--- src/rtl/boot_word_loader_pkg.sv ---
// rtl/boot_word_loader_pkg.sv - shared state encoding and header-field sizing for the boot word loader
package boot_word_loader_pkg;

    typedef enum logic [2:0] {
        ST_IDLE   = 3'd0,
        ST_HEADER = 3'd1,
        ST_DATA   = 3'd2,
        ST_CHECK  = 3'd3,
        ST_DONE   = 3'd4,
        ST_ERROR  = 3'd5
    } loader_state_t;

    // The frame length must be able to express 2^ADDR_WIDTH words, so it needs one extra bit.
    function automatic int hdr_len_width(input int addr_width);
        return addr_width + 1;
    endfunction

endpackage

--- src/rtl/boot_word_loader_serial_bit_sync.sv ---
// rtl/boot_word_loader_serial_bit_sync.sv - synchronises ser_clk/ser_data and flags each ser_clk rising edge
module serial_bit_sync #(
    parameter int SYNC_STAGES = 2
) (
    input  logic clk,
    input  logic reset,
    input  logic ser_clk,
    input  logic ser_data,
    output logic bit_valid,
    output logic bit_value
);

    logic [SYNC_STAGES-1:0] clk_sync;
    logic [SYNC_STAGES-1:0] data_sync;
    logic                   clk_prev;

    // Both lines use equal-depth chains so the sampled data stays aligned with its strobe.
    always_ff @(posedge clk) begin
        if (reset) begin
            clk_sync  <= '0;
            data_sync <= '0;
            clk_prev  <= 1'b0;
            bit_valid <= 1'b0;
            bit_value <= 1'b0;
        end else begin
            clk_sync  <= {clk_sync[SYNC_STAGES-2:0], ser_clk};
            data_sync <= {data_sync[SYNC_STAGES-2:0], ser_data};
            clk_prev  <= clk_sync[SYNC_STAGES-1];
            bit_valid <= clk_sync[SYNC_STAGES-1] & ~clk_prev;
            bit_value <= data_sync[SYNC_STAGES-1];
        end
    end

endmodule

--- src/rtl/boot_word_loader.sv ---
// rtl/boot_word_loader.sv - loads a length-prefixed, XOR-checked serial frame into a memory write port
module boot_word_loader
    import boot_word_loader_pkg::*;
#(
    parameter int WORD_WIDTH  = 32,
    parameter int ADDR_WIDTH  = 12,
    parameter int SYNC_STAGES = 2,
    parameter int TIMEOUT     = 65535
) (
    input  logic                  clk,
    input  logic                  reset,
    input  logic                  enable,
    input  logic                  ser_clk,
    input  logic                  ser_data,
    output logic                  wr_en,
    output logic [ADDR_WIDTH-1:0] wr_addr,
    output logic [WORD_WIDTH-1:0] wr_data,
    output logic                  busy,
    output logic                  done,
    output logic                  error,
    output logic [ADDR_WIDTH:0]   word_count
);

    localparam int HDR_W     = hdr_len_width(ADDR_WIDTH);
    localparam int BIT_CNT_W = $clog2(WORD_WIDTH);
    localparam int TMO_W     = $clog2(TIMEOUT + 1);

    loader_state_t          state;
    loader_state_t          state_next;
    logic                   bit_valid;
    logic                   bit_value;
    logic [WORD_WIDTH-1:0]  shift_reg;
    logic [WORD_WIDTH-1:0]  assembled;
    logic [WORD_WIDTH-1:0]  checksum;
    logic [BIT_CNT_W-1:0]   bit_cnt;
    logic [TMO_W-1:0]       tmo_cnt;
    logic [HDR_W-1:0]       frame_len;
    logic [HDR_W-1:0]       hdr_len;
    logic                   in_frame;
    logic                   word_done;
    logic                   timed_out;
    logic                   last_data;
    logic                   hdr_too_big;

    serial_bit_sync #(
        .SYNC_STAGES(SYNC_STAGES)
    ) u_sync (
        .clk      (clk),
        .reset    (reset),
        .ser_clk  (ser_clk),
        .ser_data (ser_data),
        .bit_valid(bit_valid),
        .bit_value(bit_value)
    );

    assign in_frame    = (state == ST_HEADER) || (state == ST_DATA) || (state == ST_CHECK);
    assign assembled   = {shift_reg[WORD_WIDTH-2:0], bit_value};
    assign word_done   = in_frame && bit_valid && (bit_cnt == BIT_CNT_W'(WORD_WIDTH - 1));
    assign hdr_len     = assembled[HDR_W-1:0];
    assign hdr_too_big = hdr_len > {1'b1, {ADDR_WIDTH{1'b0}}};
    assign last_data   = (word_count + HDR_W'(1)) == frame_len;
    // An edge arriving on the expiry cycle wins, since bit_valid blocks the timeout.
    assign timed_out   = in_frame && !bit_valid && (tmo_cnt == TMO_W'(TIMEOUT - 1));

    assign busy  = in_frame;
    assign done  = (state == ST_DONE);
    assign error = (state == ST_ERROR);

    always_ff @(posedge clk) begin
        if (reset) begin
            state <= ST_IDLE;
        end else begin
            state <= state_next;
        end
    end

    always_comb begin
        state_next = state;
        case (state)
            ST_IDLE: begin
                if (enable && bit_valid) state_next = ST_HEADER;
            end
            ST_HEADER: begin
                if (word_done) begin
                    if (hdr_too_big)          state_next = ST_ERROR;
                    else if (hdr_len == '0)   state_next = ST_CHECK;
                    else                      state_next = ST_DATA;
                end else if (timed_out) begin
                    state_next = ST_ERROR;
                end
            end
            ST_DATA: begin
                if (word_done) begin
                    if (last_data) state_next = ST_CHECK;
                end else if (timed_out) begin
                    state_next = ST_ERROR;
                end
            end
            ST_CHECK: begin
                if (word_done)      state_next = (assembled == checksum) ? ST_DONE : ST_ERROR;
                else if (timed_out) state_next = ST_ERROR;
            end
            ST_DONE, ST_ERROR: begin
                if (!enable) state_next = ST_IDLE;
            end
            default: state_next = ST_IDLE;
        endcase
        if (!enable) state_next = ST_IDLE;
    end

    always_ff @(posedge clk) begin
        if (reset) begin
            shift_reg  <= '0;
            bit_cnt    <= '0;
            checksum   <= '0;
            tmo_cnt    <= '0;
            frame_len  <= '0;
            word_count <= '0;
            wr_en      <= 1'b0;
            wr_addr    <= '0;
            wr_data    <= '0;
        end else begin
            wr_en <= 1'b0;

            if (bit_valid && (in_frame || (state == ST_IDLE && enable))) begin
                shift_reg <= assembled;
                bit_cnt   <= word_done ? '0 : bit_cnt + BIT_CNT_W'(1);
            end

            if (!in_frame || bit_valid) tmo_cnt <= '0;
            else                        tmo_cnt <= tmo_cnt + TMO_W'(1);

            if (state == ST_IDLE && state_next == ST_HEADER) begin
                word_count <= '0;
                checksum   <= '0;
            end

            if (state == ST_HEADER && word_done) begin
                frame_len  <= hdr_len;
                word_count <= '0;
                checksum   <= '0;
            end

            if (state == ST_DATA && word_done && enable) begin
                wr_en      <= 1'b1;
                wr_addr    <= word_count[ADDR_WIDTH-1:0];
                wr_data    <= assembled;
                word_count <= word_count + HDR_W'(1);
                checksum   <= checksum ^ assembled;
            end

            // Leaving the frame drops any partially assembled word.
            if (!(state_next == ST_HEADER || state_next == ST_DATA || state_next == ST_CHECK)) begin
                shift_reg <= '0;
                bit_cnt   <= '0;
            end
        end
    end

endmodule

--- config.mk ---
export PLATFORM = ihp-sg13g2
export DESIGN_NAME = boot_word_loader
export DESIGN_NICKNAME = d
export VERILOG_FILES = /design/src/rtl/boot_word_loader_pkg.sv /design/src/rtl/boot_word_loader_serial_bit_sync.sv /design/src/rtl/boot_word_loader.sv
export SDC_FILE = /design/constraint.sdc
export NUM_CORES = 1
export LEC_CHECK = 0
export BUFFER_PORTS_ARGS = -buffer_cell sg13g2_buf_2
export CORE_AREA = 18 18 179 182
export CTS_CLUSTER_DIAMETER = 50
export DETAILED_ROUTE_END_ITERATION = 10
export DIE_AREA = 0 0 197 200
export PLACE_DENSITY = 0.83
export SLEW_MARGIN = 15
export SYNTH_ARGS = -nofsm -noshare
export SYNTH_HDL_FRONTEND = slang
export SYNTH_SLANG_ARGS = --single-unit
--- constraint.sdc ---
create_clock -name clk -period 1.83 [get_ports clk]
set_input_delay 0.0915 -clock clk [delete_from_list [all_inputs] [get_ports clk]]
set_output_delay 0.0915 -clock clk [all_outputs]
set_load 0.02 [all_outputs]
==> results of run 1 <==
-- worst max-delay path, cell delays in order, from the launching register on --
cell      delay, ns
dfrbpq_1       0.26
inv_2          0.08
nor3_1         0.25
and3_1         0.28
nor4_1         0.08
buf_1          0.16
buf_1          0.18
o21ai_1        0.16
o21ai_1        0.08
-- power by group through the flow --
stage	registers, mW	logic (mW)	clock network, mW
global route	4.89	0.127	3.98
global placement	4.93	0.0964	0
detailed placement	4.93	0.0973	0
finish	4.89	0.111	3.80
CTS	4.89	0.103	3.82
floorplan	4.93	0.0798	0
-- layout make-up --
class                   count  area [sq um]
inverters                  14          83.5
multi-input cells         676          6140
repair buffers            164          1390
flip-flops and latches    165          8080
clock inverters             5          27.2
tie cells                 165          1200
fillers                  1183          7640
clock buffers              49          1500
-- per-stage QoR --
| step | area [sq um] | utilization | std cells |
|---|---|---|---|
| 4_1_cts | 18400 | 0.706 | 1235 |
| 6_report | 18400 | 0.707 | 1238 |
| 5_1_grt | 18400 | 0.707 | 1238 |
| 2_1_floorplan | 16400 | - | 1113 |
| 3_3_place_gp | 16800 | 0.645 | 1177 |
| 3_5_place_dp | 16800 | 0.645 | 1177 |
-- synthesized netlist by cell type, types with 2 or more instances --
| cell | number | area [sq um] |
|---|---|---|
| buf_8 | 6 | 142 |
| o21ai_1 | 93 | 844 |
| xnor2_1 | 33 | 479 |
| and3_1 | 2 | 25.4 |
| nor2_2 | 2 | 21.8 |
| nand2_1 | 218 | 1580 |
| nor2_1 | 72 | 523 |
| buf_4 | 12 | 174 |
| nor4_2 | 3 | 65.3 |
| buf_1 | 52 | 377 |
| a21oi_1 | 100 | 907 |
| xor2_1 | 24 | 348 |
| and2_1 | 4 | 36.3 |
| a22oi_1 | 4 | 43.4 |
| inv_1 | 12 | 65.3 |
| nor3_1 | 7 | 63.5 |
| nand3b_1 | 6 | 76.2 |
| or3_1 | 2 | 25.4 |
| nand3_1 | 17 | 154 |
| and4_1 | 5 | 72.6 |
| a221oi_1 | 3 | 43.5 |
| a21o_1 | 7 | 88.9 |
| dfrbpq_1 | 165 | 8080 |
| or2_1 | 4 | 36.3 |
| nand4_1 | 22 | 240 |
| buf_2 | 23 | 209 |
| nor4_1 | 7 | 76.2 |
| nor2b_1 | 14 | 127 |
| nand2b_1 | 24 | 218 |
| or4_1 | 3 | 43.5 |
-- kinds of logic (layout without fill, tap and decap cells) --
logic type,count (synthesis),in the layout,share of synthesized area
buffers and inverters,107,232,0.0648
xor gates and xnor gates,57,57,0.0544
DFF,165,165,0.531
and+or+nand+nor,412,412,0.223
other,1,165,0.000477
AOI/OAI and AO/OA,207,207,0.127
-- worst paths after layout --
check	from	endpoint	slack [ns]
setup / recovery	state[1]	checksum[27]	0.16
hold / removal	reset	word_count[0]	0.04
setup reg to reg	state[1]	checksum[27]	0.16
hold reg to reg	u_sync.clk_prev	u_sync.bit_valid	0.23
-- layer usage --
layer	global-route usage	part of all wire	vias up	wire [um]
Metal5	0	0	-	0
Metal4	0	0.029	0	796
Metal3	0.150	0.45	148	12200
Metal2	0.238	0.52	3094	14000
Metal1	-	-	3686	-
-- timing repair --
action,in CTS,in global routing
endpoints found under the hold margin,3,0
hold buffers,4,0
setup buffers,0,3
endpoints found under the setup margin,0,3
==> flow_summary.ini, run 1 <==
[status]
status = finished with violations
violations = fanout limit

[timing]
fin_crit_ns = 1.67
drv_fanout = 1
slew_viol_final = 0
clock.fmax_mhz = 598
worst_pin_slew_ns = 0.435
period_share = 0.914
max_slew_margin = 0.827
setup_tns_ns = 0
fin_ws_ns = 0.157
hold_ws_ns = 0.0435
rsz0062_at_grt = false
skew_ns = 0.00870
setup_viol = 0
hold_viol = 0

[layout]
mostFrequentLayoutCells = nand2_1 (218), dfrbpq_1 (165), tiehi (165)
antenna_cells = 0
area_growth_syn_to_layout_pct = 21.1
layout-drive-gt1-share = 0.103
nets = 1240
final_common_cell = nand2_1

[synthesis]
ys_seq_elements = 165
synth-warning-count = 1
synth_flop_cell = dfrbpq_1
netlist_area_sq_mm = 0.0152
yosysSeqAreaShare = 0.531
avgSynthCellArea_sq_um = 16.0
synth.distinct_cells = 33
synthCells = 949

[drt]
drt_iter0_drc = 485
avgViaCountPerCell = 5.60
wl_per_cell_um = 21.8
wirelength_um = 27000
drc_errors = 0
first_pass_iters = 5
vias = 6928
final_antenna_net_count = 0

[die]
start_util = 0.584
dieWidth_um = 197
core_sq_mm = 0.0261
die-area_sq_mm = 0.0394
rows = 43
pin_count = 66
dieHeight_um = 200
tapCellCount = 0

[cts]
cts_tree = built
path_clk_slew_ns = 0.03
clock_sink_count = 165
ctsLongestPathBuffers = 3
htree_levels = 5
insertion_delay_ns = 0.38
cts_resized = 0
clockRootBuffer = buf_8
numCtsBuffers = 49

[global_routing]
grt_pass1_wl_um = 43800
grt.overflow.total = 0
grt_util_all_layers = 0.0943
grt_pass1_vias = 6942
antenna_found_initial = 0
grt_max_degree = 17

[power]
p_per_area_mw_per_mm2 = 478
power_frac_seq = 0.556
p_total_mw = 8.80
p_sw_mw = 1.29
p_comb_frac = 0.013
clkPwrFrac = 0.432
ir_worst_vdd_uv = 12300
swShare = 0.146
p_int_mw = 7.52
p_leak_nw = 587

[setup_path]
end_kind = flip-flop
cp_max_fo = 8
path_class = flip-flop to flip-flop
cp.required_ns = 2.07
crit_arrival_ns = 1.91
r2r_cells = 8
critPathLaunchType = flip-flop

[worst_hold_path]
hold_path.class = input pin to flip-flop
hold_path_depth = 3

[placed_design]
place_hpwl_um = 19700
place.gp.congestion = 0.471
post-place-ws_ns = 0.186
port_buffers = 65

[flow_run]
drv_cap = 0
Note: power is estimated with default switching activity, not from simulation.
==> run 2, diff against run 1 <==
Settings changed: CORE_AREA 18 18 179 182 to 18 18 180 183, DIE_AREA 0 0 197 200 to 0 0 198 201, SYNTH_HIERARCHICAL set to 1.
==> run 2 against run 1 <==
Net effect: the run still ends with fanout limit unresolved; sequential share of layout area is 0.85 points lower; via count is 0.53% higher; routed wire length is 4.1% higher; worst setup slack worse by 0.052 ns; sequential power hardly changed; cell count is 0.32% higher.
==> flow_summary.ini, run 2 <==
[status]
status = finished with violations
violations = fanout limit

[cts]
ctsLongestPathBuffers = 3
htree_levels = 5
cts_tree = built
clock_sink_count = 165
clockRootBuffer = buf_8
path_clk_slew_ns = 0.03
insertion_delay_ns = 0.38
numCtsBuffers = 49

[drt]
drt_iter0_drc = 431
first_pass_iters = 4
drc_errors = 0
wirelength_um = 28100
wl_per_cell_um = 22.6
final_antenna_net_count = 0
avgViaCountPerCell = 5.61
vias = 6965

[synthesis]
yosysSeqAreaShare = 0.522
synth-warning-count = 4
avgSynthCellArea_sq_um = 16.2
synth_area_leaders = dfrbpq_1 (52%), nand2_1 (9.1%), o21ai_1 (5.2%)
yosysTopAreaCell = dfrbpq_1
ys_seq_elements = 165
synthCells = 954
yosysMostFrequentCell = nand2_1
synthTopCellsByCount = nand2_1 (195), dfrbpq_1 (165), nor2_1 (101)
synth_top_area_frac = 0.522
netlist_area_sq_mm = 0.0155
synth.distinct_cells = 34
synth_flop_cell = dfrbpq_1

[die]
rows = 43
dieWidth_um = 198
core_sq_mm = 0.0263
start_util = 0.589
die-area_sq_mm = 0.0398
pin_count = 66
tapCellCount = 0
dieHeight_um = 201

[timing]
setup_viol = 0
setup_tns_ns = 0
max_slew_margin = 0.841
drv_fanout = 1
period_share = 0.942
slew_viol_final = 0
clock.fmax_mhz = 580
worst_pin_slew_ns = 0.399
skew_ns = 0.0118
fin_crit_ns = 1.72
hold_viol = 0
rsz0062_at_grt = false

[setup_path]
critPathLaunchType = flip-flop
end_kind = flip-flop
cp_max_fo = 8
cp.required_ns = 2.07
path_class = flip-flop to flip-flop
crit_arrival_ns = 1.97

[layout]
nets = 1244
mostFrequentLayoutCells = nand2_1 (195), dfrbpq_1 (165), tiehi (165)
layout-drive-gt1-share = 0.110
final_cells = 1242
final_common_cell = nand2_1
antenna_cells = 0
area_growth_syn_to_layout_pct = 21.4

[placed_design]
place_hpwl_um = 21000
place.gp.congestion = 0.491
port_buffers = 65
dp.cells = 1180

[power]
ir_worst_vdd_uv = 10600
p_per_area_mw_per_mm2 = 468
p_leak_nw = 578

[global_routing]
grt_util_all_layers = 0.0963
grt_pass1_vias = 7021
grt.overflow.total = 0
grt_max_degree = 17
grt_pass1_wl_um = 44900
antenna_found_initial = 0

[worst_hold_path]
hold_path.class = flip-flop to flip-flop

[flow_run]
drv_cap = 0
## run 2: changes by cell type after synthesis, sizes merged, moves of 7 or more
cell and delta:
a21oi -31, buf +10, mux2 +35, nand2 -23, nand3 -7, nor2 +27
xnor2 +8, xor2 -9
## run 2: routing by layer
layer	global-route usage	wire length, um
Metal5	0	30
Metal4	0.00125	979
Metal3	0.140	11600
Metal2	0.258	15500
## run 2: worst max-delay path: stages, from the launching register on
cell	delay [ns]
dfrbpq_1	0.27
nor4_1	0.21
nand3_1	0.18
a21o_1	0.16
a221oi_1	0.15
buf_1	0.21
buf_1	0.20
nand2_1	0.10
nor2_1	0.10
## run 2: through the flow
| stage | hold slack (ns) | area (sq um) | worst slack (ns) | power (mW) | util |
|---|---|---|---|---|---|
| after detailed placement | 0.227 | 17100 | 0.117 | 5.04 | 0.652 |
| final | 0.230 | 18800 | 0.105 | 8.80 | 0.714 |
| after global placement | 0.221 | 17100 | 0.227 | 5.03 | 0.652 |
| after CTS | 0.232 | 18700 | 0.0886 | 8.82 | 0.712 |
| after global routing | 0.236 | 18800 | 0.0151 | 9.02 | 0.714 |
| after floorplan | 0.144 | 16700 | 0.432 | 5.02 | - |
## run 2: repair_timing
item | CTS | global route
hold endpoints to repair | 6 | 0
setup buffers | 0 | 4
endpoints found under the setup margin | 0 | 41
hold buffers | 4 | 0
gates resized for setup | 0 | 2
## run 2: logic make-up after synthesis
group,share of synthesized area
xor+xnor,0.0525
compound gates,0.101
flops,0.522
mux,0.0410
buf+inv,0.0625
other cells,0.000938
simple gates,0.220
## run 2: cell type report
class,instances,area [sq um]
sequential,165,8080
fill,1214,7510
multi-input combinational,674,6430
clock buffer,49,1500
timing repair buffer,174,1490
tie,165,1200
inverter,10,54.4
clock inverter,5,27.2
## run 2: report_power, final
group	internal [mW]	switching (mW)	total, mW
Clock	2.60	1.19	3.79
Combinational	0.0303	0.0844	0.115
Sequential	4.89	0.00259	4.89
Total	7.52	1.28	8.80
## run 2: path summary, 6_finish.rpt
kind / endpoint / cells past startpoint / slack [ns] / from
max: shift_reg[28] / 8 / 0.11 / shift_reg[0]
min: u_sync/bit_valid / 1 / 0.23 / u_sync/clk_prev
max reg2reg: shift_reg[28] / 8 / 0.11 / shift_reg[0]
min reg2reg: u_sync/bit_valid / 1 / 0.23 / u_sync/clk_prev
==> run 3, diff against run 2 <==
Settings changed: CORE_AREA 18 18 180 183 to 20 20 182 185, DIE_AREA 0 0 198 201 to 0 0 202 205.
Clock period 1.83 ns to 2.05 ns, I/O delays scaled along.
==> run 3 against run 2 <==
Net effect: the run still ends with fanout limit unresolved; clock power shrank 11%; design area shrank 0.67%; non-clock buffer count shrank 19.
==> flow_summary.ini, run 3 (synthesis gave the netlist of run 2 again) <==
[global_routing]
grt.overflow.total = 0
grt_util_all_layers = 0.0876
grt_max_degree = 17
grt_pass1_vias = 6874
antenna_found_initial = 0
grt_pass1_wl_um = 43300

[worst_hold_path]
hold_path.class = flip-flop to flip-flop

[power]
p_per_area_mw_per_mm2 = 420
p_sw_mw = 1.13
swShare = 0.144
p_comb_frac = 0.013
ir_worst_vdd_uv = 4840
clkPwrFrac = 0.430
power_frac_seq = 0.557
p_int_mw = 6.72
p_total_mw = 7.84
p_leak_nw = 552

[layout]
nets = 1225
final_common_cell = nand2_1
antenna_cells = 0
final_cells = 1223
post-route-util = 0.727
area_growth_syn_to_layout_pct = 20.6
mostFrequentLayoutCells = nand2_1 (195), dfrbpq_1 (165), tiehi (165)
layout-drive-gt1-share = 0.107

[timing]
hold_viol = 0
worst_pin_slew_ns = 0.361
fin_ws_ns = 0.257
period_share = 0.875
slew_viol_final = 0
setup_tns_ns = 0
fin_crit_ns = 1.79
drv_fanout = 1
clock.fmax_mhz = 558
setup_viol = 0
skew_ns = 0.00785
max_slew_margin = 0.856
rsz0062_at_grt = false

[drt]
wl_metal4_um = 818
wirelength_um = 26900
vias = 6764
metal3WireLength_um = 11800
final_antenna_net_count = 0
wl_per_cell_um = 22.0
drt_iter0_drc = 353
first_pass_iters = 4
avgViaCountPerCell = 5.53
metal2Wirelength_um = 14300
drc_errors = 0

[placed_design]
place.gp.congestion = 0.552
port_buffers = 65
place_hpwl_um = 20300
dp.cells = 1163
post-place-ws_ns = 0.224

[setup_path]
end_kind = flip-flop
cp_max_fo = 8
path_class = flip-flop to flip-flop
rrSetupSlack_ns = 0.26
crit_arrival_ns = 2.04
critPathLaunchType = flip-flop
cp.required_ns = 2.29

[die]
die-area_sq_mm = 0.0414
dieWidth_um = 202
dieHeight_um = 205
tapCellCount = 0
rows = 42
core_sq_mm = 0.0257
start_util = 0.603
pin_count = 66

[cts]
numCtsBuffers = 49
cts_tree = built
cts_setup_buffers = 0
ctsLongestPathBuffers = 3
clock_sink_count = 165
path_clk_slew_ns = 0.03
clockRootBuffer = buf_8
htree_levels = 5
insertion_delay_ns = 0.37

[status]
status = finished with violations
violations = fanout limit

[flow_run]
drv_cap = 0
==> run 3: cell types whose count changed in the layout (fill, tap and decap cells not counted), sizes merged <==
cell / before / now
buf: 219 / 198
dlygate4sd3: 4 / 6
==> run 3: stage by stage <==
stage | area (sq um) | hold slack (ns)
2_1_floorplan | 16700 | 0.155
3_3_place_gp | 17000 | 0.222
3_5_place_dp | 17000 | 0.229
4_1_cts | 18600 | 0.239
5_1_grt | 18700 | 0.242
6_report | 18700 | 0.234
==> run 3: area by class of cell <==
type,instances,area (sq um)
Sequential cell,165,8080
Fill cell,1134,7020
Multi-Input combinational cell,674,6420
Clock buffer,49,1500
Timing Repair Buffer,155,1370
Tie cell,165,1200
Inverter,10,54.4
Clock inverter,5,27.2
==> run 3: repair_timing <==
item                                   in CTS  in global routing
hold buffers                                6                  0
endpoints found under the hold margin       4                  0
gates resized for setup                     0                  1
setup endpoints to repair                   0                  1
==> run 3: path summary, 6_finish.rpt <==
kind / from / to / cells past startpoint
setup / recovery: state[1] / shift_reg[9] / 10
setup reg to reg: state[1] / shift_reg[9] / 10
hold / removal: u_sync/clk_prev / u_sync/bit_valid / 1
hold reg to reg: u_sync/clk_prev / u_sync/bit_valid / 1
==> run 3: critical path, cell delays in order, from the launching register on <==
cell and delay [ns]:
dfrbpq_1 0.24, buf_1 0.17, nor2_1 0.08, buf_1 0.12, nor4_1 0.20, a21oi_1 0.13, mux2_1 0.15, a221oi_1 0.19
buf_8 0.14, buf_1 0.16, nor2_1 0.08
==> run 3: power groups by stage <==
stage          clock network, mW  logic (mW)  registers [mW]
3_3_place_gp                   0      0.0887            4.41
2_1_floorplan                  0      0.0729            4.40
3_5_place_dp                   0      0.0891            4.41
6_report                    3.37       0.104            4.37
5_1_grt                     3.54       0.117            4.37
4_1_cts                     3.40      0.0964            4.37
==> run 3: metal layers <==
metal / global-route usage / vias up / part of all wire
Metal1: - / 3646 / -
Metal4: 0.000753 / 13 / 0.030
Metal3: 0.139 / 153 / 0.44
Metal5: 0 / - / 0.0028
Metal2: 0.221 / 2952 / 0.53
